## config.mk

```make
export PLATFORM = ihp-sg13g2
export DESIGN_NAME = fir4_inv_flat
export DESIGN_NICKNAME = d
export VERILOG_FILES = /design/src/rtl/fir4_inv_if.sv /design/src/rtl/fir4_inv.sv /design/src/flat_wrapper.sv
export SDC_FILE = /design/constraint.sdc
export NUM_CORES = 1
export LEC_CHECK = 0
export ABC_CLOCK_PERIOD_IN_PS = 4900
export BUFFER_PORTS_ARGS = -buffer_cell sg13g2_buf_4
export CAP_MARGIN = 20
export CORE_AREA = 20 20 159 162
export CTS_BUF_LIST = sg13g2_buf_4
export DETAILED_ROUTE_END_ITERATION = 8
export DIE_AREA = 0 0 179 182
export PLACE_DENSITY = 0.87
export SKIP_LAST_GASP = 1
export SYNTH_ARGS = -nofsm -noshare
export SYNTH_HDL_FRONTEND = slang
export SYNTH_SLANG_ARGS = --single-unit
```

## constraint.sdc

```tcl
create_clock -name clk -period 4.9 [get_ports clk]
set_clock_uncertainty 0.05 [all_clocks]
set_input_delay 0.98 -clock clk [delete_from_list [all_inputs] [get_ports clk]]
set_output_delay 0.98 -clock clk [all_outputs]
set_load 0.1 [all_outputs]
```

## src/rtl/fir4_inv_if.sv

```systemverilog
// -----------------------------------------------------------------------------
// fir4_inv_if -- sample/tap/result bundle for the fir4_inv FIR inverter.
//
// Signals:
//   in_valid   master->slave  y_in carries a sample this cycle
//   in_ready   slave->master  block can accept a sample this cycle
//   y_in       master->slave  signed 16-bit filtered sample
//   h1..h3     master->slave  signed 8-bit taps (h0 is fixed at 1)
//   x_out      slave->master  signed 8-bit recovered sample
//   out_valid  slave->master  one-cycle pulse, x_out is new
//   ovf        slave->master  sticky out-of-range flag
// -----------------------------------------------------------------------------
interface fir4_inv_if;
  logic               in_valid;
  logic               in_ready;
  logic signed [15:0] y_in;
  logic signed [7:0]  h1;
  logic signed [7:0]  h2;
  logic signed [7:0]  h3;
  logic signed [7:0]  x_out;
  logic               out_valid;
  logic               ovf;

  modport master (
    output in_valid, y_in, h1, h2, h3,
    input  in_ready, x_out, out_valid, ovf
  );

  modport slave (
    input  in_valid, y_in, h1, h2, h3,
    output in_ready, x_out, out_valid, ovf
  );
endinterface

```

## src/rtl/fir4_inv.sv

```systemverilog
// -----------------------------------------------------------------------------
// fir4_inv -- inverse of a monic 4-tap FIR filter.
//
// Computes x[n] = y[n] - h1*x[n-1] - h2*x[n-2] - h3*x[n-3] with a single
// time-shared 8x8 signed multiplier and an 18-bit signed accumulator.
// One sample is processed every 5 cycles (IDLE, MAC1, MAC2, MAC3, DONE).
//
// Ports:
//   clk    rising-edge clock for all state
//   rst_n  asynchronous active-low reset (clears FSM, acc, history, outputs)
//   bus    fir4_inv_if.slave: in_valid/in_ready/y_in, taps h1..h3,
//          x_out/out_valid result and sticky ovf flag
//
// Configuration:
//   FIR4_INV_SAT_EN  defined   -> result clamps to [-128, 127]
//                    undefined -> result is acc[7:0] (two's-complement wrap)
//   ovf is raised identically in both builds.
// -----------------------------------------------------------------------------
module fir4_inv (
  input  logic         clk,
  input  logic         rst_n,
  fir4_inv_if.slave    bus
);

  typedef enum logic [2:0] {
    IDLE = 3'd0,
    MAC1 = 3'd1,
    MAC2 = 3'd2,
    MAC3 = 3'd3,
    DONE = 3'd4
  } state_t;

  state_t             state_r;
  state_t             state_s;

  logic signed [17:0] acc_r;
  logic signed [17:0] acc_s;

  // history: hist1_r = x[n-1], hist2_r = x[n-2], hist3_r = x[n-3]
  logic signed [7:0]  hist1_r;
  logic signed [7:0]  hist2_r;
  logic signed [7:0]  hist3_r;

  logic signed [7:0]  x_out_r;
  logic               out_valid_r;
  logic               ovf_r;

  logic signed [7:0]  coef_s;
  logic signed [7:0]  data_s;
  logic signed [15:0] prod_s;
  logic signed [17:0] prod_ext_s;
  logic               accept_s;
  logic signed [7:0]  conv_s;
  logic               range_err_s;

  // True when the accumulator does not fit the 8-bit signed result range.
  function automatic logic out_of_range(input logic signed [17:0] a);
    logic r;
    if ((a > 18'sd127) || (a < -18'sd128)) begin
      r = 1'b1;
    end else begin
      r = 1'b0;
    end
    return r;
  endfunction

  // Accumulator to 8-bit result conversion (clamp or wrap by build option).
  function automatic logic signed [7:0] conv(input logic signed [17:0] a);
    logic signed [7:0] r;
`ifdef FIR4_INV_SAT_EN
    if (a > 18'sd127) begin
      r = 8'sh7f;
    end else if (a < -18'sd128) begin
      r = 8'sh80;
    end else begin
      r = a[7:0];
    end
`else
    r = a[7:0];
`endif
    return r;
  endfunction

  assign accept_s    = bus.in_valid && (state_r == IDLE);
  assign prod_s      = coef_s * data_s;
  assign prod_ext_s  = {{2{prod_s[15]}}, prod_s};
  assign conv_s      = conv(acc_r);
  assign range_err_s = out_of_range(acc_r);

  assign bus.in_ready  = (state_r == IDLE);
  assign bus.x_out     = x_out_r;
  assign bus.out_valid = out_valid_r;
  assign bus.ovf       = ovf_r;

  // Multiplier operand select: each MAC state pairs one live tap with its history term.
  always_comb begin
    coef_s = 8'sd0;
    data_s = 8'sd0;
    case (state_r)
      MAC1: begin
        coef_s = bus.h1;
        data_s = hist1_r;
      end
      MAC2: begin
        coef_s = bus.h2;
        data_s = hist2_r;
      end
      MAC3: begin
        coef_s = bus.h3;
        data_s = hist3_r;
      end
      default: begin
        coef_s = 8'sd0;
        data_s = 8'sd0;
      end
    endcase
  end

  // Next-state and accumulator update.
  always_comb begin
    state_s = state_r;
    acc_s   = acc_r;
    case (state_r)
      IDLE: begin
        if (accept_s) begin
          state_s = MAC1;
          acc_s   = {{2{bus.y_in[15]}}, bus.y_in};
        end else begin
          state_s = IDLE;
          acc_s   = acc_r;
        end
      end
      MAC1: begin
        state_s = MAC2;
        acc_s   = acc_r - prod_ext_s;
      end
      MAC2: begin
        state_s = MAC3;
        acc_s   = acc_r - prod_ext_s;
      end
      MAC3: begin
        state_s = DONE;
        acc_s   = acc_r - prod_ext_s;
      end
      DONE: begin
        state_s = IDLE;
        acc_s   = acc_r;
      end
      default: begin
        state_s = IDLE;
        acc_s   = 18'sd0;
      end
    endcase
  end

  // FSM state and accumulator registers.
  always_ff @(posedge clk or negedge rst_n) begin
    if (!rst_n) begin
      state_r <= IDLE;
      acc_r   <= 18'sd0;
    end else begin
      state_r <= state_s;
      acc_r   <= acc_s;
    end
  end

  // Result, history shift, one-cycle valid pulse and sticky overflow.
  always_ff @(posedge clk or negedge rst_n) begin
    if (!rst_n) begin
      x_out_r     <= 8'sd0;
      hist1_r     <= 8'sd0;
      hist2_r     <= 8'sd0;
      hist3_r     <= 8'sd0;
      out_valid_r <= 1'b0;
      ovf_r       <= 1'b0;
    end else if (state_r == DONE) begin
      // history keeps the converted value so the recursion sees what was output
      x_out_r     <= conv_s;
      hist1_r     <= conv_s;
      hist2_r     <= hist1_r;
      hist3_r     <= hist2_r;
      out_valid_r <= 1'b1;
      ovf_r       <= ovf_r | range_err_s;
    end else begin
      out_valid_r <= 1'b0;
    end
  end

endmodule

```

## src/flat_wrapper.sv

```systemverilog
// flat-port wrapper written by rule: the top's interface ports become plain ports
module fir4_inv_flat 
  (clk, rst_n, bus_in_valid, bus_y_in, bus_h1, bus_h2, bus_h3, bus_in_ready, bus_x_out, bus_out_valid, bus_ovf);
  fir4_inv_if bus_i ();
  input  logic clk;
  input  logic rst_n;
  input wire logic [$bits(bus_i.in_valid)-1:0] bus_in_valid;
  input wire logic [$bits(bus_i.y_in)-1:0] bus_y_in;
  input wire logic [$bits(bus_i.h1)-1:0] bus_h1;
  input wire logic [$bits(bus_i.h2)-1:0] bus_h2;
  input wire logic [$bits(bus_i.h3)-1:0] bus_h3;
  output wire logic [$bits(bus_i.in_ready)-1:0] bus_in_ready;
  output wire logic [$bits(bus_i.x_out)-1:0] bus_x_out;
  output wire logic [$bits(bus_i.out_valid)-1:0] bus_out_valid;
  output wire logic [$bits(bus_i.ovf)-1:0] bus_ovf;
  assign bus_i.in_valid = bus_in_valid;
  assign bus_i.y_in = bus_y_in;
  assign bus_i.h1 = bus_h1;
  assign bus_i.h2 = bus_h2;
  assign bus_i.h3 = bus_h3;
  assign bus_in_ready = bus_i.in_ready;
  assign bus_x_out = bus_i.x_out;
  assign bus_out_valid = bus_i.out_valid;
  assign bus_ovf = bus_i.ovf;
  fir4_inv u_core (.clk(clk), .rst_n(rst_n), .bus(bus_i));
endmodule
```

==> flow_summary.json, run 1 <==
{
  "tapCellCount": 0,
  "fin_area_sq_mm": 0.0129,
  "grt_setup_unrepaired": "false",
  "critPathTopFamily": "compound AO/OA/AOI/OAI gates",
  "max_cap_viol_count": 0,
  "clockBufferDepth": 2,
  "cp_common_cell": "o21ai_1",
  "ys_ff_latch": 47,
  "core-area_sq_mm": 0.0189,
  "grt_usage_pct": 10.8,
  "min_period_ps": 4480,
  "htreeDepth": 3,
  "gp_congestion": 0.518,
  "cp_cell_sequence": "buf_4 > mux2_1 > a22oi_1 > buf_1 > buf_1 > nor2_1 > nand3b_1 > nand4_1 > o21ai_1 > and3_1 > o21ai_1 > a21oi_1 > o21ai_1 > a22oi_1 > nor2_1 > or4_1 > a21oi_2 > o21ai_1 > a21o_2 > nor4_2 > nor3_2 > nor3_2 > mux2_1",
  "finalWirelength_mm": 26.4,
  "initial_core_util_pct": 65.3,
  "cp.arrival_ps": 4570,
  "dr.first_iter.drc_count": 500,
  "required_ps": 4990,
  "final_max_slew_viol_count": 0,
  "num_vias": 7243,
  "std_cell_rows": 36,
  "areaGrowthSynthToFinish_pct": 4.48,
  "grt_pass1_wl_mm": 42.2,
  "ys_seq_area_share_pct": 18.7,
  "fin_crit_sh_pct": 91.5,
  "synth_cells": 1004,
  "final_cell_count_no_fill": 1054,
  "synthSimpleGateAreaFrac_pct": 29.3,
  "ant_nets": 0,
  "portBuffers": 53,
  "synth_nets": 1047,
  "nets": 1098,
  "n_antenna_cell": 0,
  "path_clk_slew_ps": 60,
  "drt_first_pass_iters": 5,
  "muxShareOfSynthArea_pct": 8.13,
  "metal3_length_mm": 10.8,
  "numClockSinks": 47,
  "root_buffer": "buf_4",
  "status": "finished, final reports clean",
  "holdCritPathClass": "register to register",
  "cp-start-kind": "input port",
  "yosys.area_share.xor_xnor_pct": 14.8,
  "postCtsSetupBuffers": 0,
  "insertion_delay_ps": 240,
  "drc": 0,
  "netlist_area_sq_mm": 0.0123,
  "place_area_sq_mm": 0.0127,
  "cts-hold-fix-buffers": 0,
  "syn_area_per_cell_sq_um": 12.3,
  "hpwl_mm": 21.5,
  "overflow": 0,
  "synth_comb_area_leader": "simple AND/OR/NAND/NOR gates",
  "fp.dieW_um": 179,
  "die_area_sq_mm": 0.0326,
  "relSlewSlack_pct": 82.8,
  "finalHoldViolCount": 0,
  "dp.cells": 1044,
  "setup_tns_ps": 0,
  "wl_per_cell_um": 25.1,
  "crit_fanout": 8,
  "finalSetupViolations": 0,
  "synth_cell_types": 38,
  "layout_common_cells": "110 x nor2_1, 102 x o21ai_1, 101 x nand2_1",
  "drv_fanout": 0,
  "cts_buffers": 9,
  "layout-drive-gt1-share_pct": 8.06,
  "synth-main-ff-cell": "dfrbpq_1",
  "max_slew.worst_pin.slew_ps": 430,
  "fmax_ghz": 0.223,
  "avgViaCountPerCell": 6.87,
  "fill_cells": 1018,
  "ios": 54,
  "cts_tree": "built",
  "worstSetupPathType": "input port to register",
  "cp_slowest_stage_delay_ps": 270,
  "yosys_warnings": 1,
  "path_buf_inv": 3,
  "post_cts_resized": 0,
  "layout_commonest_cell": "nor2_1",
  "wl_metal2_mm": 13.3,
  "slowest_stage": "or4_1",
  "antenna_found_initial": 0,
  "wl_metal4_mm": 2.36,
  "synth-compound-area-share_pct": 21.4,
  "fin_util_pct": 68.2,
  "die_y_um": 182,
  "grt_pass1_vias": 6770,
  "grt_max_degree": 9,
  "worstSetupEndpointType": "register"
}
## worst register-to-register path: stages (launching register included)
cell      delay [ps]
dfrbpq_1         300
buf_1            230
buf_1            150
mux2_1           180
a22oi_1          280
buf_1            230
nor2_1           110
xnor2_1          130
xnor2_1          190
xnor2_1          190
xor2_1           180
xnor2_1          180
o21ai_1          130
and2_1           120
a22oi_1          190
nor2_1           100
or4_1            270
a21oi_2          160
o21ai_1          150
a21o_2           190
nor4_2           180
nor3_2           100
nor3_2           110
mux2_1           170
## flip-flops by register name, summed over array words and instances, names as in the netlist
signal	flops
u_core.acc_r	18
u_core.bus.out_valid	1
u_core.bus.ovf	1
u_core.hist1_r	8
u_core.hist2_r	8
u_core.hist3_r	8
u_core.state_r	3
## area by class of cell
type | count | area [sq um] | area share [%]
Multi-Input combinational cell | 858 | 9080 | 70.5
Sequential cell | 47 | 2300 | 17.9
Timing Repair Buffer | 117 | 1230 | 9.58
Clock buffer | 9 | 131 | 1.01
Inverter | 22 | 122 | 0.944
Clock inverter | 1 | 5.44 | 0.0423
## metrics by stage
stage          worst slack (ps)  hold WS [ps]
2_1_floorplan               910           232
3_3_place_gp                356           256
3_5_place_dp                264           259
4_1_cts                     513           274
5_1_grt                     146           288
6_report                    418           270
## final timing paths
path                                             start                       endpoint  slack, ps  depth (start not counted)
setup / recovery                             bus_h3[0]   u_core.acc_r[17]$_DFFE_PN0P_        420                         23
hold / removal              u_core.bus.ovf$_DFFE_PN0P_     u_core.bus.ovf$_DFFE_PN0P_        270                          1
setup reg to reg           u_core.state_r[0]$_DFF_PN0_   u_core.acc_r[17]$_DFFE_PN0P_        510                         23
hold reg to reg             u_core.bus.ovf$_DFFE_PN0P_     u_core.bus.ovf$_DFFE_PN0P_        270                          1
max in group asynchronous                        rst_n  u_core.hist2_r[3]$_DFFE_PN0P_       3340                          3
min in group asynchronous                        rst_n  u_core.hist1_r[1]$_DFFE_PN0P_        900                          1
## cell families (layout without fill, tap and decap cells)
logic type,after synthesis,count (layout)
compound gates,262,262
xor+xnor,126,126
buf+inv,99,149
flops,47,47
mux,55,55
simple gates,415,415
## routing by layer
metal	global-route usage, %	part of all wire [%]
Metal2	28.2	50
Metal5	0	0.13
Metal3	15.8	41
Metal4	0.395	8.9
## synth_stat cells, types with 2 or more instances
library cell / instances / area share (%)
nor3_2: 6 / 0.80
xor2_1: 38 / 4.5
or2_1: 22 / 1.6
buf_4: 12 / 1.4
xnor2_1: 88 / 10
nor2_2: 8 / 0.71
a22oi_1: 53 / 4.7
a221oi_1: 15 / 1.8
o21ai_1: 102 / 7.5
or4_1: 4 / 0.47
nand3b_1: 12 / 1.2
mux2_2: 2 / 0.32
nand2b_1: 14 / 1.0
nand3_1: 30 / 2.2
or3_1: 5 / 0.52
buf_1: 42 / 2.5
mux2_1: 53 / 7.8
a21oi_1: 71 / 5.2
a21oi_2: 2 / 0.24
nand4_1: 11 / 0.97
nor4_1: 8 / 0.71
buf_8: 4 / 0.77
inv_1: 21 / 0.93
nor3_1: 25 / 1.8
and3_1: 8 / 0.82
buf_2: 17 / 1.3
dfrbpq_1: 47 / 19
nor2b_2: 2 / 0.21
nor2_1: 110 / 6.5
buf_16: 2 / 0.74
a21o_1: 18 / 1.9
and2_1: 28 / 2.1
nor2b_1: 19 / 1.4
nand2_1: 101 / 6.0
Power of run 1 is left out: the tool's default activity adds up to more than one toggle a clock period on the data nets, which glitch-free logic cannot reach.
==> run 2: changes to the inputs <==
--- a/config.mk
+++ b/config.mk
@@ -8,11 +8,10 @@
 export ABC_CLOCK_PERIOD_IN_PS = 4900
 export BUFFER_PORTS_ARGS = -buffer_cell sg13g2_buf_4
 export CAP_MARGIN = 20
-export CORE_AREA = 20 20 159 162
-export CTS_BUF_LIST = sg13g2_buf_4
+export CORE_AREA = 20 20 160 163
 export DETAILED_ROUTE_END_ITERATION = 8
-export DIE_AREA = 0 0 179 182
-export PLACE_DENSITY = 0.87
+export DIE_AREA = 0 0 180 183
+export PLACE_DENSITY = 0.92
 export SKIP_LAST_GASP = 1
 export SYNTH_ARGS = -nofsm -noshare
 export SYNTH_HDL_FRONTEND = slang
==> run 2 against run 1 <==
Effect of this change:
- final area increased by 1.1%
- maximum frequency fell by 3.3%
- non-clock buffer count rose by 7
- sequential cell count unchanged
- global-route usage decreased by 0.21 points
- critical path type unchanged
- routed wire length fell by 0.84%
- core utilization shrank 1.6 points
- highest routed layer unchanged
==> flow_summary.json, run 2 (synthesis results as in run 1) <==
{
  "final_max_slew_viol_count": 0,
  "worstSetupEndpointType": "register",
  "finalWirelength_mm": 26.2,
  "busiest_layer": "Metal2",
  "die_y_um": 183,
  "cts_buffers": 9,
  "dr.first_iter.drc_count": 602,
  "largest-register": "u_core.acc_r",
  "gr-usage-metal3_pct": 14.2,
  "grt_pass1_wl_mm": 42.0,
  "setup_tns_ps": 0,
  "gp_congestion": 0.519,
  "die_area_sq_mm": 0.0329,
  "overflow": 0,
  "post_cts_resized": 0,
  "required_ps": 4910,
  "finalSetupViolations": 0,
  "root_buffer": "buf_8",
  "htreeDepth": 3,
  "max_slew.worst_pin.slew_ps": 417,
  "insertion_delay_ps": 180,
  "nets": 1105,
  "use_metal2_pct": 29.2,
  "cts_tree": "built",
  "path_clk_slew_ps": 30,
  "drc": 0,
  "drt_first_pass_iters": 5,
  "worstHoldEndpoint": "u_core.bus.ovf$_DFFE_PN0P_",
  "wl_per_cell_um": 24.7,
  "clockBufferDepth": 2,
  "layout-drive-gt1-share_pct": 8.20,
  "grt_pass1_vias": 6831,
  "fill_cells": 1009,
  "relSlewSlack_pct": 83.4,
  "areaGrowthSynthToFinish_pct": 5.58,
  "numClockSinks": 47,
  "r2r_setup_slack_ps": 430,
  "n_antenna_cell": 0,
  "grt_max_degree": 9,
  "fin_util_pct": 66.6,
  "core-area_sq_mm": 0.0195,
  "grtUsagemetal4_pct": 0.954,
  "holdWs_ps": 262,
  "grt_setup_unrepaired": "false",
  "num_vias": 7382,
  "fin_crit_sh_pct": 94.6,
  "rr_endpoint": "u_core.acc_r[17]$_DFFE_PN0P_",
  "layout_commonest_cell": "nor2_1",
  "dp.cells": 1044,
  "layout_common_cells": "110 x nor2_1, 102 x o21ai_1, 101 x nand2_1",
  "std_cell_rows": 37,
  "initial_core_util_pct": 63.1,
  "crit_fanout": 7,
  "worstRegToRegCells": 23,
  "largest_reg_flops": 18,
  "avgViaCountPerCell": 6.96,
  "fmax_ghz": 0.216,
  "status": "finished, final reports clean",
  "cts-hold-fix-buffers": 0,
  "cp.arrival_ps": 4650,
  "max_cap_viol_count": 0,
  "finalHoldViolCount": 0,
  "ant_nets": 0,
  "holdCritPathClass": "register to register",
  "antenna_found_initial": 0,
  "holdPathStages": 1,
  "reg2reg_from": "u_core.state_r[0]$_DFF_PN0_",
  "worstSetupPathType": "input port to register",
  "ios": 54,
  "fp.dieW_um": 180,
  "tapCellCount": 0,
  "hpwl_mm": 21.1,
  "final_cell_count_no_fill": 1061,
  "hold_start": "u_core.bus.ovf$_DFFE_PN0P_",
  "portBuffers": 53,
  "grt_usage_pct": 10.6,
  "cp-start-kind": "input port",
  "drv_fanout": 0,
  "min_period_ps": 4630
}
## run 2: cell count changes in the layout (fill, tap and decap cells not counted)
| cell | previous run | this run |
|---|---|---|
| buf_4 | 62 | 53 |
| buf_8 | 0 | 9 |
| buf_1 | 64 | 69 |
| buf_2 | 0 | 2 |
## run 2: area by class of cell
type	instances	area, sq um	area share, %
multi-input cells	858	9080	69.8
flip-flops and latches	47	2300	17.7
repair buffers	124	1290	9.90
clock buffers	9	212	1.63
inverters	22	122	0.934
clock inverters	1	5.44	0.0418
## run 2: critical path: stages
cell and delay, ps:
buf_4 60, mux2_1 120, a22oi_1 260, buf_1 210
nor2_1 100, xnor2_1 130, xnor2_1 200, xnor2_1 200
xor2_1 190, xnor2_1 210, xnor2_1 150, xnor2_1 150
a221oi_1 210, a21oi_1 70, or4_1 250, a21oi_2 170
o21ai_1 180, a21o_2 200, nor4_2 210, nor3_2 110
nor3_2 110, mux2_1 170
## run 2: metal layers
metal,routed length [um],share of wire (%),vias to the layer above
Metal4,2780,11,4
Metal2,13300,51,3327
Metal5,33,0.13,-
Metal1,-,-,3625
Metal3,10100,39,426
## run 2: how the worst max path moves through the flow
stage	start	slack (ps)	cells after the start	endpoint
floorplan	bus_h2[2]	910	22	u_core.acc_r[17]$_DFFE_PN0P_
global placement	bus_h2[2]	300	21	u_core.acc_r[17]$_DFFE_PN0P_
detailed placement	bus_h2[2]	170	22	u_core.acc_r[17]$_DFFE_PN0P_
CTS	bus_h2[2]	330	22	u_core.acc_r[17]$_DFFE_PN0P_
global route	bus_h3[1]	3	22	u_core.acc_r[17]$_DFFE_PN0P_
finish	bus_h2[0]	270	22	u_core.acc_r[17]$_DFFE_PN0P_
## run 2: what timing repair did
item	CTS	global route
setup buffers	0	7
endpoints found under the setup margin	0	2
endpoints found under the hold margin	0	0
## run 2: metrics by stage
step,area (sq um),setup WS [ps]
floorplan,12300,910
finish,13000,266
global route,13000,2.77
detailed placement,12700,172
global placement,12700,303
CTS,13000,328
Power of run 2 is left out for the same reason.
==> run 3: changes to the inputs <==
--- a/config.mk
+++ b/config.mk
@@ -5,13 +5,17 @@
 export SDC_FILE = /design/constraint.sdc
 export NUM_CORES = 1
 export LEC_CHECK = 0
+export ABC_AREA = 1
 export ABC_CLOCK_PERIOD_IN_PS = 4900
 export BUFFER_PORTS_ARGS = -buffer_cell sg13g2_buf_4
 export CAP_MARGIN = 20
-export CORE_AREA = 20 20 160 163
+export CELL_PAD_IN_SITES_DETAIL_PLACEMENT = 0
+export CELL_PAD_IN_SITES_GLOBAL_PLACEMENT = 2
+export CORE_AREA = 20 20 189 192
 export DETAILED_ROUTE_END_ITERATION = 8
-export DIE_AREA = 0 0 180 183
-export PLACE_DENSITY = 0.92
+export DIE_AREA = 0 0 209 212
+export PLACE_DENSITY = 0.9
+export RECOVER_POWER = 50
 export SKIP_LAST_GASP = 1
 export SYNTH_ARGS = -nofsm -noshare
 export SYNTH_HDL_FRONTEND = slang
==> run 3 against run 2 <==
Effect of this change:
- synthesized cell count down 9.1%
- core utilization down 27 points
- worst setup slack better by 420 ps
- via count down 25%
- final area down 15%
- worst hold slack worse by 33 ps
- area after synthesis down 16%
- routed wire length down 18%
- non-clock buffer count down 43
- critical path type unchanged
==> flow_summary.json, run 3 <==
{
  "layout-drive-gt1-share_pct": 10.3,
  "num_vias": 5573,
  "cts_tree": "built",
  "gp_congestion": 0.495,
  "tapCellCount": 0,
  "synth_area_leaders": "dfrbpq_1 22%, nand2_1 15%, xnor2_1 9.5%",
  "std_cell_rows": 44,
  "core-area_sq_mm": 0.0280,
  "synth_cell_types": 35,
  "finalWirelength_mm": 21.5,
  "ant_nets": 0,
  "syn_area_per_cell_sq_um": 11.4,
  "status": "finished, final reports clean",
  "htreeDepth": 3,
  "nets": 1018,
  "crit_fanout": 6,
  "yosys.area.top_type_share_pct": 22.1,
  "slowest_stage": "nand3_1",
  "drt_first_pass_iters": 4,
  "cts_buffers": 9,
  "yosys-top-cells-count": "210 x nand2_1, 94 x inv_1, 83 x nand3_1, 68 x xnor2_1, 67 x nor2_1",
  "yosys_warnings": 1,
  "synth-main-ff-cell": "dfrbpq_1",
  "drc": 0,
  "clockBufferDepth": 2,
  "numClockSinks": 47,
  "fin_area_sq_mm": 0.0111,
  "final_max_slew_viol_count": 0,
  "holdCritPathClass": "register to register",
  "ios": 54,
  "layout_common_cells": "210 x nand2_1, 95 x inv_1, 83 x nand3_1",
  "drv_fanout": 0,
  "place_area_sq_mm": 0.0110,
  "max_cap_viol_count": 0,
  "root_buffer": "buf_8",
  "grt_setup_unrepaired": "false",
  "areaGrowthSynthToFinish_pct": 6.52,
  "portBuffers": 53,
  "cp.arrival_ps": 4210,
  "cp-start-kind": "input port",
  "die_area_sq_mm": 0.0443,
  "postCtsSetupBuffers": 0,
  "yosysMostFrequentCell": "nand2_1",
  "initial_core_util_pct": 37.1,
  "die_y_um": 212,
  "post_cts_resized": 0,
  "finalSetupViolations": 0,
  "cp_common_cell": "nand2_2",
  "path_clk_slew_ps": 30,
  "finalHoldViolCount": 0,
  "insertion_delay_ps": 180,
  "netlist_area_sq_mm": 0.0104,
  "fin_crit_sh_pct": 85.9,
  "avgViaCountPerCell": 5.72,
  "hpwl_mm": 17.9,
  "worstSetupPathType": "input port to register",
  "grt_pass1_wl_mm": 34.7,
  "overflow": 0,
  "synth_cells": 913,
  "largest-register": "u_core.acc_r",
  "max_slew.worst_pin.slew_ps": 489,
  "largest_reg_flops": 18,
  "worstSetupEndpointType": "register",
  "required_ps": 4900,
  "antenna_found_initial": 0,
  "cp_slowest_stage_delay_ps": 300,
  "layout_commonest_cell": "nand2_1",
  "setup_tns_ps": 0,
  "grt_max_degree": 9,
  "fmax_ghz": 0.237,
  "synth.largest_area_cell": "dfrbpq_1",
  "relSlewSlack_pct": 80.5,
  "n_antenna_cell": 0,
  "cts-hold-fix-buffers": 0,
  "min_period_ps": 4210,
  "wl_per_cell_um": 22.1,
  "ys_seq_area_share_pct": 22.1,
  "grt_pass1_vias": 5604,
  "dr.first_iter.drc_count": 245,
  "fp.dieW_um": 209,
  "grt_usage_pct": 6.65,
  "ys_ff_latch": 47,
  "synth_nets": 956
}
==> run 3: changes by cell type after synthesis, sizes merged, moves of 19 or more <==
cell   previous run  this run
a21oi            73        54
a22oi            53        17
and2             28         9
buf              77        30
inv              22       102
mux2             55         5
nand2           101       235
nand3            30        83
nor2            118        73
nor3             31         8
o21ai           102        49
or2              22         3
xnor2            88        68
==> run 3: per-layer routing <==
metal | wire (um) | track usage [%]
Metal5 | 0 | 0
Metal2 | 12200 | 17.2
Metal3 | 9020 | 10.3
Metal4 | 335 | 0
==> run 3: critical path, delay by kind of cell <==
family / cells / cell delay, ps
compound gates: 1 / 70
buf+inv: 3 / 340
simple gates: 19 / 1830
xor+xnor: 7 / 970
==> run 3: through the flow <==
step / setup slack [ps] / std cells / hold WS, ps / utilization [%]
finish: 689 / 974 / 229 / 39.6
global route: 208 / 974 / 246 / 39.6
CTS: 673 / 974 / 239 / 39.9
detailed placement: 513 / 964 / 231 / 39.1
global placement: 528 / 964 / 228 / 39.1
floorplan: 1230 / 913 / 218 / -
==> run 3: logic make-up after synthesis <==
kind of cell | after synthesis | share of synthesized area, %
and+or+nand+nor | 478 | 38.5
AOI/OAI and AO/OA | 135 | 12.7
buffers and inverters | 132 | 9.63
xor gates and xnor gates | 116 | 16.2
DFF | 47 | 22.1
muxes | 5 | 0.872
==> run 3: worst paths after layout <==
check | start | end | slack (ps) | cells after the start
setup / recovery | bus_h2[2] | u_core.acc_r[17]$_DFFE_PN0P_ | 690 | 30
hold / removal | u_core.bus.ovf$_DFFE_PN0P_ | u_core.bus.ovf$_DFFE_PN0P_ | 230 | 1
setup reg to reg | u_core.state_r[1]$_DFF_PN0_ | u_core.acc_r[17]$_DFFE_PN0P_ | 790 | 30
hold reg to reg | u_core.bus.ovf$_DFFE_PN0P_ | u_core.bus.ovf$_DFFE_PN0P_ | 230 | 1
max in group asynchronous | rst_n | u_core.acc_r[16]$_DFFE_PN0P_ | 2870 | 4
min in group asynchronous | rst_n | u_core.hist2_r[5]$_DFFE_PN0P_ | 1060 | 1
==> run 3: final cells by class <==
cell class              count  area (sq um)
fillers                  1900         16900
multi-input cells         734          7090
flip-flops and latches     47          2300
repair buffers             81           893
inverters                 102           581
clock buffers               9           212
clock inverters             1          5.44
Power of run 3 is left out for the same reason.
